`src/rtl/pwm_precondition_scheduler_if.sv`:
```
// Request/grant and control bundle between the PWM preconditioner scheduler and its surroundings.
// master drives the update requests and period tick; slave is the scheduler itself.
interface pwm_precondition_scheduler_if #(
    parameter int DROP_WIDTH = 8
);
    logic                  update_tick;
    logic                  req_normal;
    logic                  req_stm;
    logic                  stm_mode;
    logic                  src_sel;
    logic                  start;
    logic                  latch;
    logic                  busy;
    logic                  ack_normal;
    logic                  ack_stm;
    logic [DROP_WIDTH-1:0] drop_cnt;

    modport master (
        output update_tick, req_normal, req_stm, stm_mode,
        input  src_sel, start, latch, busy, ack_normal, ack_stm, drop_cnt
    );

    modport slave (
        input  update_tick, req_normal, req_stm, stm_mode,
        output src_sel, start, latch, busy, ack_normal, ack_stm, drop_cnt
    );
endinterface

```
`src/rtl/pwm_precondition_scheduler.sv`:
```
// Arbitrates NORMAL/STM updates onto the shared preconditioner engine, pulses START, then
// pulses LATCH on the first period tick after the engine run time has elapsed.
//
// state     | meaning
// IDLE      | no run in progress; grant a pending request (STM before NORMAL)
// SETUP     | source selected; pulse START and load the run timer
// RUN       | engine output unstable; timer counts down, ticks ignored
// WAIT_TICK | engine output stable; LATCH on the next period tick
module pwm_precondition_scheduler #(
    parameter int DEPTH      = 249,
    parameter int RUN_CYCLES = 260,
    parameter int DROP_WIDTH = 8
) (
    input  logic                          clk,
    input  logic                          rst_n,
    pwm_precondition_scheduler_if.slave   bus
);
    // The engine needs at least DEPTH+9 cycles; a smaller RUN_CYCLES is raised to that floor.
    localparam int RUN_LEN = (RUN_CYCLES < DEPTH + 9) ? DEPTH + 9 : RUN_CYCLES;
    localparam int CNT_W   = $clog2(RUN_LEN);

    typedef enum logic [1:0] {
        IDLE      = 2'd0,
        SETUP     = 2'd1,
        RUN       = 2'd2,
        WAIT_TICK = 2'd3
    } state_t;

    state_t                state_q, state_d;
    logic [CNT_W-1:0]      cnt_q, cnt_d;
    logic                  pend_n_q, pend_n_d;
    logic                  pend_s_q, pend_s_d;
    logic                  src_sel_q, src_sel_d;
    logic                  start_q, start_d;
    logic                  latch_q, latch_d;
    logic                  busy_q, busy_d;
    logic                  ack_n_q, ack_n_d;
    logic                  ack_s_q, ack_s_d;
    logic [DROP_WIDTH-1:0] drop_q, drop_d;
    logic                  grant_n, grant_s;

    always_comb begin
        state_d   = state_q;
        cnt_d     = cnt_q;
        src_sel_d = src_sel_q;
        start_d   = 1'b0;
        latch_d   = 1'b0;
        ack_n_d   = 1'b0;
        ack_s_d   = 1'b0;
        grant_n   = 1'b0;
        grant_s   = 1'b0;

        case (state_q)
            IDLE: begin
                if (pend_s_q && bus.stm_mode) begin
                    grant_s   = 1'b1;
                    src_sel_d = 1'b1;
                    ack_s_d   = 1'b1;
                    state_d   = SETUP;
                end else if (pend_n_q) begin
                    grant_n   = 1'b1;
                    src_sel_d = 1'b0;
                    ack_n_d   = 1'b1;
                    state_d   = SETUP;
                end
            end
            SETUP: begin
                start_d = 1'b1;
                cnt_d   = CNT_W'(RUN_LEN - 1);
                state_d = RUN;
            end
            RUN: begin
                if (cnt_q == '0) begin
                    state_d = WAIT_TICK;
                end else begin
                    cnt_d = cnt_q - 1'b1;
                end
            end
            WAIT_TICK: begin
                if (bus.update_tick) begin
                    latch_d = 1'b1;
                    state_d = IDLE;
                end
            end
            default: state_d = IDLE;
        endcase

        busy_d = (state_d != IDLE);

        // A request on the grant edge re-arms its flag so it is served on the next run.
        pend_n_d = bus.req_normal ? 1'b1 : (grant_n ? 1'b0 : pend_n_q);

        drop_d   = drop_q;
        pend_s_d = pend_s_q;
        if (!bus.stm_mode) begin
            pend_s_d = 1'b0;
        end else if (bus.req_stm) begin
            pend_s_d = 1'b1;
            if (pend_s_q && !grant_s && (drop_q != '1)) begin
                drop_d = drop_q + 1'b1;
            end
        end else if (grant_s) begin
            pend_s_d = 1'b0;
        end
    end

    always_ff @(posedge clk or negedge rst_n) begin
        if (!rst_n) begin
            state_q   <= IDLE;
            cnt_q     <= '0;
            pend_n_q  <= 1'b0;
            pend_s_q  <= 1'b0;
            src_sel_q <= 1'b0;
            start_q   <= 1'b0;
            latch_q   <= 1'b0;
            busy_q    <= 1'b0;
            ack_n_q   <= 1'b0;
            ack_s_q   <= 1'b0;
            drop_q    <= '0;
        end else begin
            state_q   <= state_d;
            cnt_q     <= cnt_d;
            pend_n_q  <= pend_n_d;
            pend_s_q  <= pend_s_d;
            src_sel_q <= src_sel_d;
            start_q   <= start_d;
            latch_q   <= latch_d;
            busy_q    <= busy_d;
            ack_n_q   <= ack_n_d;
            ack_s_q   <= ack_s_d;
            drop_q    <= drop_d;
        end
    end

    assign bus.src_sel    = src_sel_q;
    assign bus.start      = start_q;
    assign bus.latch      = latch_q;
    assign bus.busy       = busy_q;
    assign bus.ack_normal = ack_n_q;
    assign bus.ack_stm    = ack_s_q;
    assign bus.drop_cnt   = drop_q;
endmodule

```
`src/flat_wrapper.sv`:
```
// flat-port wrapper written by rule: the top's interface ports become plain ports
module pwm_precondition_scheduler_flat 
#(
    parameter int DEPTH      = 249,
    parameter int RUN_CYCLES = 260,
    parameter int DROP_WIDTH = 8
)
  (clk, rst_n, bus_update_tick, bus_req_normal, bus_req_stm, bus_stm_mode, bus_src_sel, bus_start, bus_latch, bus_busy, bus_ack_normal, bus_ack_stm, bus_drop_cnt);
  pwm_precondition_scheduler_if #(.DROP_WIDTH(DROP_WIDTH)) bus_i ();
  input  logic clk;
  input  logic rst_n;
  input wire logic [$bits(bus_i.update_tick)-1:0] bus_update_tick;
  input wire logic [$bits(bus_i.req_normal)-1:0] bus_req_normal;
  input wire logic [$bits(bus_i.req_stm)-1:0] bus_req_stm;
  input wire logic [$bits(bus_i.stm_mode)-1:0] bus_stm_mode;
  output wire logic [$bits(bus_i.src_sel)-1:0] bus_src_sel;
  output wire logic [$bits(bus_i.start)-1:0] bus_start;
  output wire logic [$bits(bus_i.latch)-1:0] bus_latch;
  output wire logic [$bits(bus_i.busy)-1:0] bus_busy;
  output wire logic [$bits(bus_i.ack_normal)-1:0] bus_ack_normal;
  output wire logic [$bits(bus_i.ack_stm)-1:0] bus_ack_stm;
  output wire logic [$bits(bus_i.drop_cnt)-1:0] bus_drop_cnt;
  assign bus_i.update_tick = bus_update_tick;
  assign bus_i.req_normal = bus_req_normal;
  assign bus_i.req_stm = bus_req_stm;
  assign bus_i.stm_mode = bus_stm_mode;
  assign bus_src_sel = bus_i.src_sel;
  assign bus_start = bus_i.start;
  assign bus_latch = bus_i.latch;
  assign bus_busy = bus_i.busy;
  assign bus_ack_normal = bus_i.ack_normal;
  assign bus_ack_stm = bus_i.ack_stm;
  assign bus_drop_cnt = bus_i.drop_cnt;
  pwm_precondition_scheduler #(.DEPTH(DEPTH), .RUN_CYCLES(RUN_CYCLES), .DROP_WIDTH(DROP_WIDTH)) u_core (.clk(clk), .rst_n(rst_n), .bus(bus_i));
endmodule
```
`config.mk`:
```
export PLATFORM = asap7
export DESIGN_NAME = pwm_precondition_scheduler_flat
export DESIGN_NICKNAME = d
export VERILOG_FILES = /design/src/rtl/pwm_precondition_scheduler_if.sv /design/src/rtl/pwm_precondition_scheduler.sv /design/src/flat_wrapper.sv
export SDC_FILE = /design/constraint.sdc
export NUM_CORES = 1
export LEC_CHECK = 0
export BUFFER_PORTS_ARGS = -buffer_cell BUFx2_ASAP7_75t_R
export CORE_MARGIN = 1.5
export CORE_UTILIZATION = 54
export CORNER = TC
export CTS_CLUSTER_SIZE = 10
export DETAILED_ROUTE_END_ITERATION = 16
export GPL_TIMING_DRIVEN = 0
export PLACE_DENSITY = 0.87
export SLEW_MARGIN = 20
export SYNTH_ARGS = -nofsm -noshare
export SYNTH_HDL_FRONTEND = slang
export SYNTH_SLANG_ARGS = --single-unit
```
`constraint.sdc`:
```
# times in ps, capacitances in fF
create_clock -name clk -period 370 [get_ports clk]
set_clock_uncertainty 5 [all_clocks]
set_input_delay 0 -clock clk [delete_from_list [all_inputs] [get_ports clk]]
set_output_delay 0 -clock clk [all_outputs]
set_load 0.5 [all_outputs]
```
`asap7_excerpts/config.mk`:
```
# Excerpt of asap7/config.mk
# A value set with ?= is a default, which the design's own settings replace.
export DONT_USE_CELLS          = *x1p*_ASAP7* *xp*_ASAP7*
export DONT_USE_CELLS          += SDF* ICG*
export PLACE_DENSITY ?= 0.60
export MIN_ROUTING_LAYER       ?= M2
export MIN_CLK_ROUTING_LAYER   ?= M4
export MAX_ROUTING_LAYER       ?= M7
```
`asap7_excerpts/tech.lef`:
```
# Excerpt of asap7/lef/asap7_tech_1x_201209.lef
LAYER M2
  TYPE ROUTING ;
  DIRECTION HORIZONTAL ;
  WIDTH 0.018 ;
  PITCH 0.045 0.036 ;
END M2
LAYER M3
  TYPE ROUTING ;
  DIRECTION VERTICAL ;
  PITCH 0.036 ;
  WIDTH 0.018 ;
END M3
LAYER M4
  TYPE ROUTING ;
  DIRECTION HORIZONTAL ;
  PITCH 0.048 ;
  WIDTH 0.024 ;
END M4
LAYER M5
  TYPE ROUTING ;
  DIRECTION VERTICAL ;
  PITCH 0.048 ;
  WIDTH 0.024 ;
END M5
LAYER M6
  TYPE ROUTING ;
  DIRECTION HORIZONTAL ;
  PITCH 0.064 ;
  WIDTH 0.032 ;
END M6
LAYER M7
  TYPE ROUTING ;
  DIRECTION VERTICAL ;
  PITCH 0.064 ;
  WIDTH 0.032 ;
  TYPE ROUTING ;
  DIRECTION VERTICAL ;
END M7
# Excerpt of asap7/lef/asap7sc7p5t_28_R_1x_220121a.lef
SITE asap7sc7p5t
  CLASS CORE ;
  SIZE 0.054 BY 0.270 ;
END asap7sc7p5t
```
`asap7_excerpts/setRC.tcl`:
```
# Excerpt of asap7/setRC.tcl
# kohm/um and fF/um, for estimates until the routed wires are extracted.
set_layer_rc -layer M2 -resistance 4.62311E-02 -capacitance 1.84542E-01
set_layer_rc -layer M3 -resistance 3.63251E-02 -capacitance 1.53955E-01
set_layer_rc -layer M4 -resistance 2.03083E-02 -capacitance 1.89434E-01
set_layer_rc -layer M5 -resistance 1.93005E-02 -capacitance 1.71593E-01
set_layer_rc -layer M6 -resistance 1.18619E-02 -capacitance 1.76146E-01
set_layer_rc -layer M7 -resistance 1.25311E-02 -capacitance 1.47030E-01
set_wire_rc -signal -resistance 3.23151E-02 -capacitance 1.73323E-01
set_wire_rc -clock -resistance 5.13971E-02 -capacitance 1.44549E-01
```
`asap7_excerpts/cells.lib`:
```
/* Excerpt of the cell library that the flow read, with its values unchanged. Cells: for some kinds
   of gate, the type with the most total area after synthesis (run 1). Some cells of the worst setup
   path after layout (run 1) are included. Delay tables are given for some arcs of that path, cut to
   the rows and columns near its slews and loads. Units and nominal conditions, the same in each
   file, are given once. Everything else is left out. */
/* asap7/lib/NLDM/asap7sc7p5t_INVBUF_RVT_TT_nldm_220122.lib.gz */
library (asap7sc7p5t_INVBUF_RVT_TT_nldm_211120) {
  delay_model : table_lookup;
  capacitive_load_unit (1,ff);
  leakage_power_unit : "1pW";
  time_unit : "1ps";
  voltage_unit : "1V";
  nom_temperature : 25;
  nom_voltage : 0.7;
  operating_conditions (PVT_0P7V_25C) {
    process : 1;
    temperature : 25;
    voltage : 0.7;
  }
  cell (INVx1_ASAP7_75t_R) {
    area : 0.04374;
    leakage_power () {
      value : 51.1588;
    }
    pin (Y) {
      direction : output;
      function : "!A";
    }
    pin (A) {
      direction : input;
      capacitance : 0.619928;
    }
  }
}
/* asap7/lib/NLDM/asap7sc7p5t_OA_RVT_TT_nldm_211120.lib.gz */
library (asap7sc7p5t_OA_RVT_TT_nldm_211120) {
  lu_table_template (delay_template_7x7_x1) {
    variable_1 : input_net_transition;
    variable_2 : total_output_net_capacitance;
  }
  cell (OAI21x1_ASAP7_75t_R) {
    area : 0.11664;
    pin (Y) {
      direction : output;
      function : "(!A1 * !A2) + (!B)";
      timing () {
        related_pin : "A2";
        timing_sense : negative_unate;
        timing_type : combinational;
        cell_rise (delay_template_7x7_x1) {
          index_1 ("10, 20, 40");
          index_2 ("0.72, 1.44, 2.88");
          values ( \
            "11.6909, 14.5349, 20.1832", \
            "14.1583, 17.2087, 22.8561", \
            "17.7709, 21.4119, 27.9083" \
          );
        }
      }
    }
    pin (A1) {
      direction : input;
      capacitance : 1.1124;
    }
    pin (A2) {
      direction : input;
      capacitance : 0.952497;
    }
    pin (B) {
      direction : input;
      capacitance : 1.25069;
    }
  }
}
/* asap7/lib/NLDM/asap7sc7p5t_SEQ_RVT_TT_nldm_220123.lib */
library (asap7sc7p5t_SEQ_RVT_TT_nldm_220123) {
  lu_table_template (delay_template_7x7) {
    variable_1 : input_net_transition;
    variable_2 : total_output_net_capacitance;
  }
  cell (DFFASRHQNx1_ASAP7_75t_R) {
    area : 0.37908;
    leakage_power () {
      value : 288.555;
    }
    pin (QN) {
      direction : output;
      function : "IQN";
      timing () {
        related_pin : "CLK";
        timing_sense : non_unate;
        timing_type : rising_edge;
        cell_fall (delay_template_7x7) {
          index_1 ("20, 40, 80");
          index_2 ("1.44, 2.88, 5.76");
          values ( \
            "63.2169, 72.3062, 85.7377", \
            "68.8819, 77.9739, 91.4094", \
            "77.1001, 86.1947, 99.6339" \
          );
        }
      }
    }
    pin (CLK) {
      direction : input;
      capacitance : 0.462899;
    }
    pin (D) {
      direction : input;
      capacitance : 0.561679;
    }
    pin (RESETN) {
      direction : input;
      capacitance : 0.73979;
    }
    pin (SETN) {
      direction : input;
      capacitance : 1.07945;
    }
    ff (IQN,IQNN) {
      clear : "!SETN";
      clocked_on : "CLK";
      next_state : "!D";
      preset : "!RESETN";
    }
  }
}
/* asap7/lib/NLDM/asap7sc7p5t_SIMPLE_RVT_TT_nldm_211120.lib.gz */
library (asap7sc7p5t_SIMPLE_RVT_TT_nldm_211120) {
  lu_table_template (delay_template_7x7_x1) {
    variable_1 : input_net_transition;
    variable_2 : total_output_net_capacitance;
  }
  cell (OR2x2_ASAP7_75t_R) {
    area : 0.08748;
    pin (Y) {
      direction : output;
      function : "(A) + (B)";
      timing () {
        related_pin : "B";
        timing_sense : positive_unate;
        timing_type : combinational;
        cell_fall (delay_template_7x7_x1) {
          index_1 ("10, 20, 40");
          index_2 ("1.44, 2.88");
          values ( \
            "24.0987, 27.5225", \
            "27.3217, 30.7461", \
            "33.2661, 36.7419" \
          );
        }
      }
    }
    pin (A) {
      direction : input;
      capacitance : 0.506717;
    }
    pin (B) {
      direction : input;
      capacitance : 0.520764;
    }
  }
  cell (OR3x1_ASAP7_75t_R) {
    area : 0.08748;
    leakage_power () {
      value : 98.7865;
    }
    pin (Y) {
      direction : output;
      function : "(A) + (B) + (C)";
    }
    pin (A) {
      direction : input;
      capacitance : 0.591509;
    }
    pin (B) {
      direction : input;
      capacitance : 0.553062;
    }
    pin (C) {
      direction : input;
      capacitance : 0.553348;
    }
  }
  cell (OR5x1_ASAP7_75t_R) {
    area : 0.11664;
    pin (Y) {
      direction : output;
      function : "(A) + (B) + (C) + (D) + (E)";
      timing () {
        related_pin : "A";
        timing_sense : positive_unate;
        timing_type : combinational;
        cell_fall (delay_template_7x7_x1) {
          index_1 ("20, 40, 80");
          index_2 ("0.72, 1.44, 2.88");
          values ( \
            "39.6662, 44.2094, 51.4692", \
            "45.0645, 49.4377, 56.6735", \
            "54.0777, 58.7202, 66.1094" \
          );
        }
      }
      timing () {
        related_pin : "E";
        timing_sense : positive_unate;
        timing_type : combinational;
        cell_fall (delay_template_7x7_x1) {
          index_1 ("10, 20, 40");
          index_2 ("2.88, 5.76");
          values ( \
            "58.3369, 70.1981", \
            "60.2208, 72.0801", \
            "63.4548, 75.3126" \
          );
        }
      }
    }
    pin (A) {
      direction : input;
      capacitance : 0.516661;
    }
    pin (B) {
      direction : input;
      capacitance : 0.469667;
    }
    pin (C) {
      direction : input;
      capacitance : 0.468006;
    }
    pin (D) {
      direction : input;
      capacitance : 0.468636;
    }
    pin (E) {
      direction : input;
      capacitance : 0.505944;
    }
  }
}
```
The excerpt's cells in the synthesized netlist (run 1)
{ "synth_cell_usage": {"columns": ["lib_cell", "n", "total_area_um2"], "rows": [
  ["DFFASRHQNx1", 27, 10.235],
  ["INVx1", 30, 1.312],
  ["OR3x1", 11, 0.962],
  ["OAI21x1", 6, 0.700],
  ["OR5x1", 3, 0.350],
  ["OR2x2", 2, 0.175],
  ["other types (19)", 71, 7.246],
  ["all cells", 150, 20.981]
]} }

Worst setup path after layout (run 1), arc by arc
With extracted wires. A load is pins plus wire; the timer also models wire resistance, so a delay can differ from the table's value at that load.
{ "layout_launch": {"path_kind": "register -> register", "launch_clk_at_ps": 52.0} }
{ "layout_path_arcs": {"columns": ["lib_cell", "arc", "edges", "input_wire_delay_ps", "input_slew_ps", "fanout", "load_cap_fF", "arc_delay_ps"], "rows": [
  ["DFFASRHQNx1", "CLK->QN", "rise->fall", 0.0, 46.9, 7, 5.47, 91.0],
  ["OR5x1", "A->Y", "fall->fall", 0.9, 56.9, 2, 1.77, 55.0],
  ["OR5x1", "E->Y", "fall->fall", 0.1, 24.7, 3, 2.98, 61.2],
  ["OR2x2", "B->Y", "fall->fall", 0.2, 33.0, 3, 2.26, 33.1],
  ["OAI21x1", "A2->Y", "fall->rise", 0.2, 15.0, 1, 0.61, 12.4]
]} }
{ "layout_path_end": {"arrival_ps": 306.1, "required_time_ps": 401.4, "setup_slack_ps": 95.2} }

==> reports/metrics.cfg, run 1 <==
[clocking]
cts_tree=built
htreeDepth=1
post-cts-setup-buffers=0
ctsRootBufferMaster=BUFx2
cts_made_buffers=3
clk_latency_ps=55
cts.sinks=27
path_clk_slew_ps=51
clk_path_buf_depth=2

[critical_path]
cp_common_cell=OR5x1
r2r_setup_slack_ps=95
cp-startpoint=u_core.bus.drop_cnt[0]
cp.required_ps=401
cp_cell_sequence=OR5x1 > OR5x1 > OR2x2 > OAI21x1
path_max_fanout=7
worstRegToRegCells=4
crit_slowest_cell=DFFASRHQNx1
r2r-start=u_core.bus.drop_cnt[0]
crit_type=flip-flop to flip-flop
critPathTopFamily=simple AND/OR/NAND/NOR gates
path_depth=4
arrival_ps=306
endpoint_kind=flip-flop
reg2reg_to=u_core.bus.drop_cnt[7]
cp-start-kind=flip-flop
cpPeakStageDelay_ps=91
cp.buffers_inverters=0

[detailed_routing]
wl_um=393
wl_m2_um=138
wl_per_cell_um=1.51
m3_length_um=209
wl_m4_um=31
drt-initial-drc-count=67
drcViolationCount=0
ant_nets=0
top_layer=M5
vias_per_cell=6.18
vias=1612
drt-pass1-iter-count=5

[synthesis]
synth-simple-area-share_pct=24.6
postSynthAreaPerCell_um2=0.140
synth_comb_area_leader=simple AND/OR/NAND/NOR gates
synth_area_leaders=DFFASRHQNx1 (49%), INVx1 (6.3%), OR3x1 (4.6%)
synth_adder_area_share_pct=0
synth_top_area_cell=DFFASRHQNx1
synth_compound_area_share_pct=16.0
netlist-cell-type-count=25
syn_area_um2=21.0
syn_inst=150
synth_xor_area_share_pct=3.13
yosysWarningCount=1
synth_top_area_share_pct=48.8
ys_ff_latch=27
ys_seq_area_share_pct=48.8

[finish]
n_fill_cell=194
drive_gt1_share_pct=32.3
nets=224
design_area_um2=26.4
final_cell_count_no_fill=261
regArea_um2=10.2
post-route-util_pct=71.6
multi_input_area_um2=9.17
antenna_cells=0
syn_to_final_growth_pct=25.8

[min_path]
hold_depth=6
hold_start=bus_req_stm
hp-class=input port to flip-flop
min_to=u_core.bus.drop_cnt[5]

[sta]
fmax_mhz=3640
timing.final.crit_share_pct=74.3
slew_violations=0
fin_crit_ps=275
tns_ps=0
slew_headroom_pct=63.1
worst_slew_pin_slew_ps=118
finalHoldViolCount=0
setup_slack_ps=95.2
rsz0062_at_grt=no
setup_violations=0

[placement]
pre_cts_slack_ps=97.7
dp_hpwl_um=286
place.gp.congestion=0.471
dp_cells=239
placed_area_um2=24.8
port_buffers=19

[pwr]
p_per_area_mw_per_mm2=6060
combPwrFrac_pct=23.5
p_int_uw=106
netSwitchingFraction_pct=33.5
peakVddDrop_v=0.00238
pwr-share-seq_pct=52.9
power_switching_uw=53.6
clkPwrFrac_pct=23.7
p_leak_uw=0.0202

[floorplan]
initial_core_util_pct=56.9
die_w_um=9.23
die_y_um=9.23
die-area_um2=85.2
placementRows=22
pin_count=20
coreArea_um2=36.9

[global_routing]
grt_pass1_wl_um=657
first_global_vias=1479
gr-total-overflow=0
grt_max_degree=28
grt.total_usage_pct=5.77

[status]
outcome=finished, final reports clean

[flow_run]
drv_cap=0

-- how the worst max path moves through the flow --
| stage | slack, ps | to |
|---|---|---|
| floorplan | 109 | u_core.bus.drop_cnt[7] |
| global placement | 101 | u_core.bus.drop_cnt[7] |
| detailed placement | 98 | u_core.bus.drop_cnt[7] |
| CTS | 94 | u_core.bus.drop_cnt[7] |
| global route | 86 | u_core.bus.drop_cnt[7] |
| finish | 95 | u_core.bus.drop_cnt[7] |
-- cell type report --
cell class	count	area share, %
timing repair buffer	37	10.2
buffer	3	0.828
inverter	30	4.97
clock buffer	3	0.828
tie	27	4.47
sequential	27	38.8
clock inverter	1	0.331
multi-input combinational	89	34.7
tap	44	4.86
-- routing by layer --
metal  global-route usage [%]  vias to the layer above
M7                          0                        -
M6                          0                        0
M5                       2.10                        0
M4                       1.13                       15
M3                       12.6                       98
M2                       12.0                      890
M1                          -                      609
-- power by group through the flow --
stage,clock network (uW),logic (uW),registers [uW]
2_1_floorplan,0,22.0,85.7
3_3_place_gp,0,34.4,86.7
3_5_place_dp,0,34.9,87.4
4_1_cts,38.0,37.9,84.6
5_1_grt,41.2,39.9,85.6
6_report,37.8,37.5,84.5
-- worst min-delay path: stages --
cell and delay, ps:
BUFx2 15, BUFx2 18, INVx1 9, OR5x1 26
NAND2x1 10, OA21x2 17
-- cells in the mapped netlist, drive strengths merged --
| master | n |
|---|---|
| OA21 | 6 |
| OR4 | 5 |
| BUF | 3 |
| AO21 | 6 |
| AOI22 | 3 |
| NOR2 | 3 |
| AND4 | 3 |
| OR3 | 11 |
| NAND2 | 9 |
| OAI21 | 6 |
| NAND3 | 1 |
| XNOR2 | 4 |
| AND5 | 2 |
| INV | 30 |
| DFFASRHQN | 27 |
| OA211 | 3 |
| TIEHI | 1 |
| AOI21 | 5 |
| OR5 | 3 |
| OR2 | 2 |
| AND2 | 10 |
| AO33 | 1 |
| AND3 | 6 |
-- through the flow --
step           hold slack (ps)  total power, uW
3_3_place_gp              15.5              121
6_report                  9.60              160
3_5_place_dp              16.4              122
2_1_floorplan            -26.2              108
5_1_grt                   7.35              167
4_1_cts                   9.40              161
-- state kept, by name, summed over array words and instances (netlist names) --
register	cells
u_core.bus.start	1
u_core.state_q	2
u_core.bus.drop_cnt	8
u_core.bus.ack_stm	1
u_core.bus.busy	1
u_core.bus.src_sel	1
u_core.bus.ack_normal	1
u_core.bus.latch	1
u_core.pend_s_q	1
u_core.cnt_q	9
u_core.pend_n_q	1
-- kinds of logic after synthesis --
kind of cell	after synthesis
AND/OR/NAND/NOR	55
buffers and inverters	33
AO/OA/AOI/OAI	30
flip-flops	27
XOR/XNOR	4
other	1
-- what timing repair did --
| action | in CTS | in global routing |
|---|---|---|
| hold buffers | 18 | 0 |
| resized for setup | 0 | 0 |
| hold endpoints to repair | 39 | 0 |
-- layout by cell type (no fill, tap or decap), types with 4 or more instances in the layout --
cell	instances
AOI21x1	5
NAND2x1	9
OAI21x1	6
OR3x1	11
INVx1	30
OA21x2	6
DFFASRHQNx1	27
AO21x1	6
AND2x2	10
OR4x1	4
AND3x1	6
BUFx2	43
TIEHIx1	27
(Power assumes the default switching activity.)
==> run 2, diff against run 1 <==
- CORE_UTILIZATION: 54 -> 52
- PLACE_DENSITY: 0.87 -> 0.88
- clock period: 370 -> 220 ps (I/O delays scaled with it)
==> reports/metrics.cfg, run 2 (synthesized netlist as in run 1, its figures left out) <==
[pwr]
peakVddDrop_v=0.00386
p_leak_uw=0.0257
p_per_area_mw_per_mm2=9880

[critical_path]
worstRegToRegCells=4
cp.required_ps=251
r2r_setup_slack_ps=-29
r2r-start=u_core.bus.drop_cnt[0]
endpoint_kind=flip-flop
arrival_ps=279
crit_type=flip-flop to flip-flop
path_max_fanout=3
reg2reg_to=u_core.bus.drop_cnt[7]
cp-start-kind=flip-flop

[floorplan]
coreArea_um2=39.2
initial_core_util_pct=53.5
placementRows=23
die_y_um=9.35
die-area_um2=87.4
die_w_um=9.35
pin_count=20

[finish]
final_cell_mix=BUFx2 (38), INVx1 (29), DFFASRHQNx1 (27), TIEHIx1 (27), BUFx3 (23)
syn_to_final_growth_pct=37.7
antenna_cells=0
n_fill_cell=166
nets=244
design_area_um2=28.9
largest_register=u_core.cnt_q
largest_reg_flops=9
final_cell_count_no_fill=283
drive_gt1_share_pct=40.5
final_common_cell=BUFx2

[sta]
hold_ws_ps=-0.729
slew_headroom_pct=62.5
finalHoldViolCount=2
fmax_mhz=4020
setup_slack_ps=-28.7
worst_slew_pin_slew_ps=120
fin_crit_ps=249
rsz0062_at_grt=yes
slew_violations=0
timing.final.crit_share_pct=113
setup_violations=13

[clocking]
cts.sinks=27
clk_latency_ps=51
cts_made_buffers=3
cts_tree=built
htreeDepth=1
clk_path_buf_depth=2
path_clk_slew_ps=44
ctsRootBufferMaster=BUFx2

[placement]
place.gp.congestion=0.500
port_buffers=19
placed_area_um2=24.9
dp_hpwl_um=271
dp_cells=241

[global_routing]
first_global_vias=1497
grt_pass1_wl_um=639
gr-total-overflow=0
grt.total_usage_pct=5.46
grt_max_degree=28

[detailed_routing]
wl_um=414
drcViolationCount=0
ant_nets=0
vias=1682
drt-initial-drc-count=22
wl_per_cell_um=1.46
vias_per_cell=5.94
drt-pass1-iter-count=3

[min_path]
hp-class=input port to asynchronous set/reset pin

[flow_run]
drv_cap=0

[status]
violations=hold timing, setup timing
outcome=complete, but fails checks

[run 2: cell count changes in the layout (fill, tap and decap cells not counted), moves of 2 or more]
| cell | change |
|---|---|
| AND2x2 | -2 |
| NAND2x1 | -2 |
| AND4x1 | -2 |
| AND2x4 | +2 |
| AND4x2 | +2 |
| NAND2x2 | +2 |
| BUFx2 | -5 |
| BUFx3 | +23 |
| BUFx6f | +3 |
[run 2: timing repair]
| item | in CTS | in global routing |
|---|---|---|
| hold buffers | 15 | 0 |
| setup endpoints to repair | 17 | 17 |
| endpoints found under the hold margin | 38 | 0 |
| pin swaps | 17 | 10 |
| setup buffers | 14 | 9 |
| gates resized for setup | 9 | 4 |
[run 2: how the worst max path moves through the flow]
| stage | startpoint | to | slack [ps] | cells past startpoint |
|---|---|---|---|---|
| 2_1_floorplan | u_core.bus.drop_cnt[0] | u_core.bus.drop_cnt[7] | -41 | 4 |
| 3_3_place_gp | u_core.bus.drop_cnt[0] | u_core.bus.drop_cnt[7] | -51 | 4 |
| 3_5_place_dp | u_core.bus.drop_cnt[0] | u_core.bus.drop_cnt[7] | -52 | 4 |
| 4_1_cts | u_core.bus.drop_cnt[4] | u_core.bus.drop_cnt[7] | -27 | 4 |
| 5_1_grt | u_core.bus.drop_cnt[0] | u_core.bus.drop_cnt[7] | -35 | 4 |
| 6_report | u_core.bus.drop_cnt[0] | u_core.bus.drop_cnt[7] | -29 | 4 |
[run 2: where the power goes]
group | switching, uW | internal, uW | total (uW)
clock | 42.4 | 18.7 | 61.0
sequential | 8.41 | 127 | 136
combinational | 39.3 | 49.3 | 88.6
total | 90.1 | 195 | 285
[run 2: final cells by class]
type	count	area, um2	area share [%]
clock buffers	4	0.292	1.01
flip-flops and latches	27	10.2	35.4
plain buffers	3	0.379	1.31
well taps	46	1.34	4.64
repair buffers	57	4.55	15.7
multi-input cells	89	9.56	33.1
tie cells	27	1.18	4.09
inverters	30	1.34	4.64
[run 2: per-stage QoR]
step	util, %	TNS [ps]	setup slack, ps	power (uW)	hold slack [ps]
after floorplan	-	-159	-40.7	181	-26.2
after global placement	63.4	-319	-50.5	204	15.4
after detailed placement	63.4	-332	-52.0	205	15.9
after CTS	71.1	-234	-26.9	277	2.47
after global routing	73.6	-303	-34.6	296	1.13
final	73.6	-219	-28.7	285	-0.729
[run 2: per-layer routing]
metal  vias to the layer above  global-route usage, %  wire length [um]
M5                           0                   1.55                11
M2                         919                   11.5               144
M3                         103                   12.0               224
M1                         647                      -                 -
M4                          13                   1.26                33
M6                           0                      0                 0
M7                           -                      0                 0
[run 2: worst max-delay path, cell delays in order, from the launching register on]
cell,delay [ps]
DFFASRHQNx1,70
OR5x1,57
OR5x1,55
OR2x2,33
OAI21x1,13
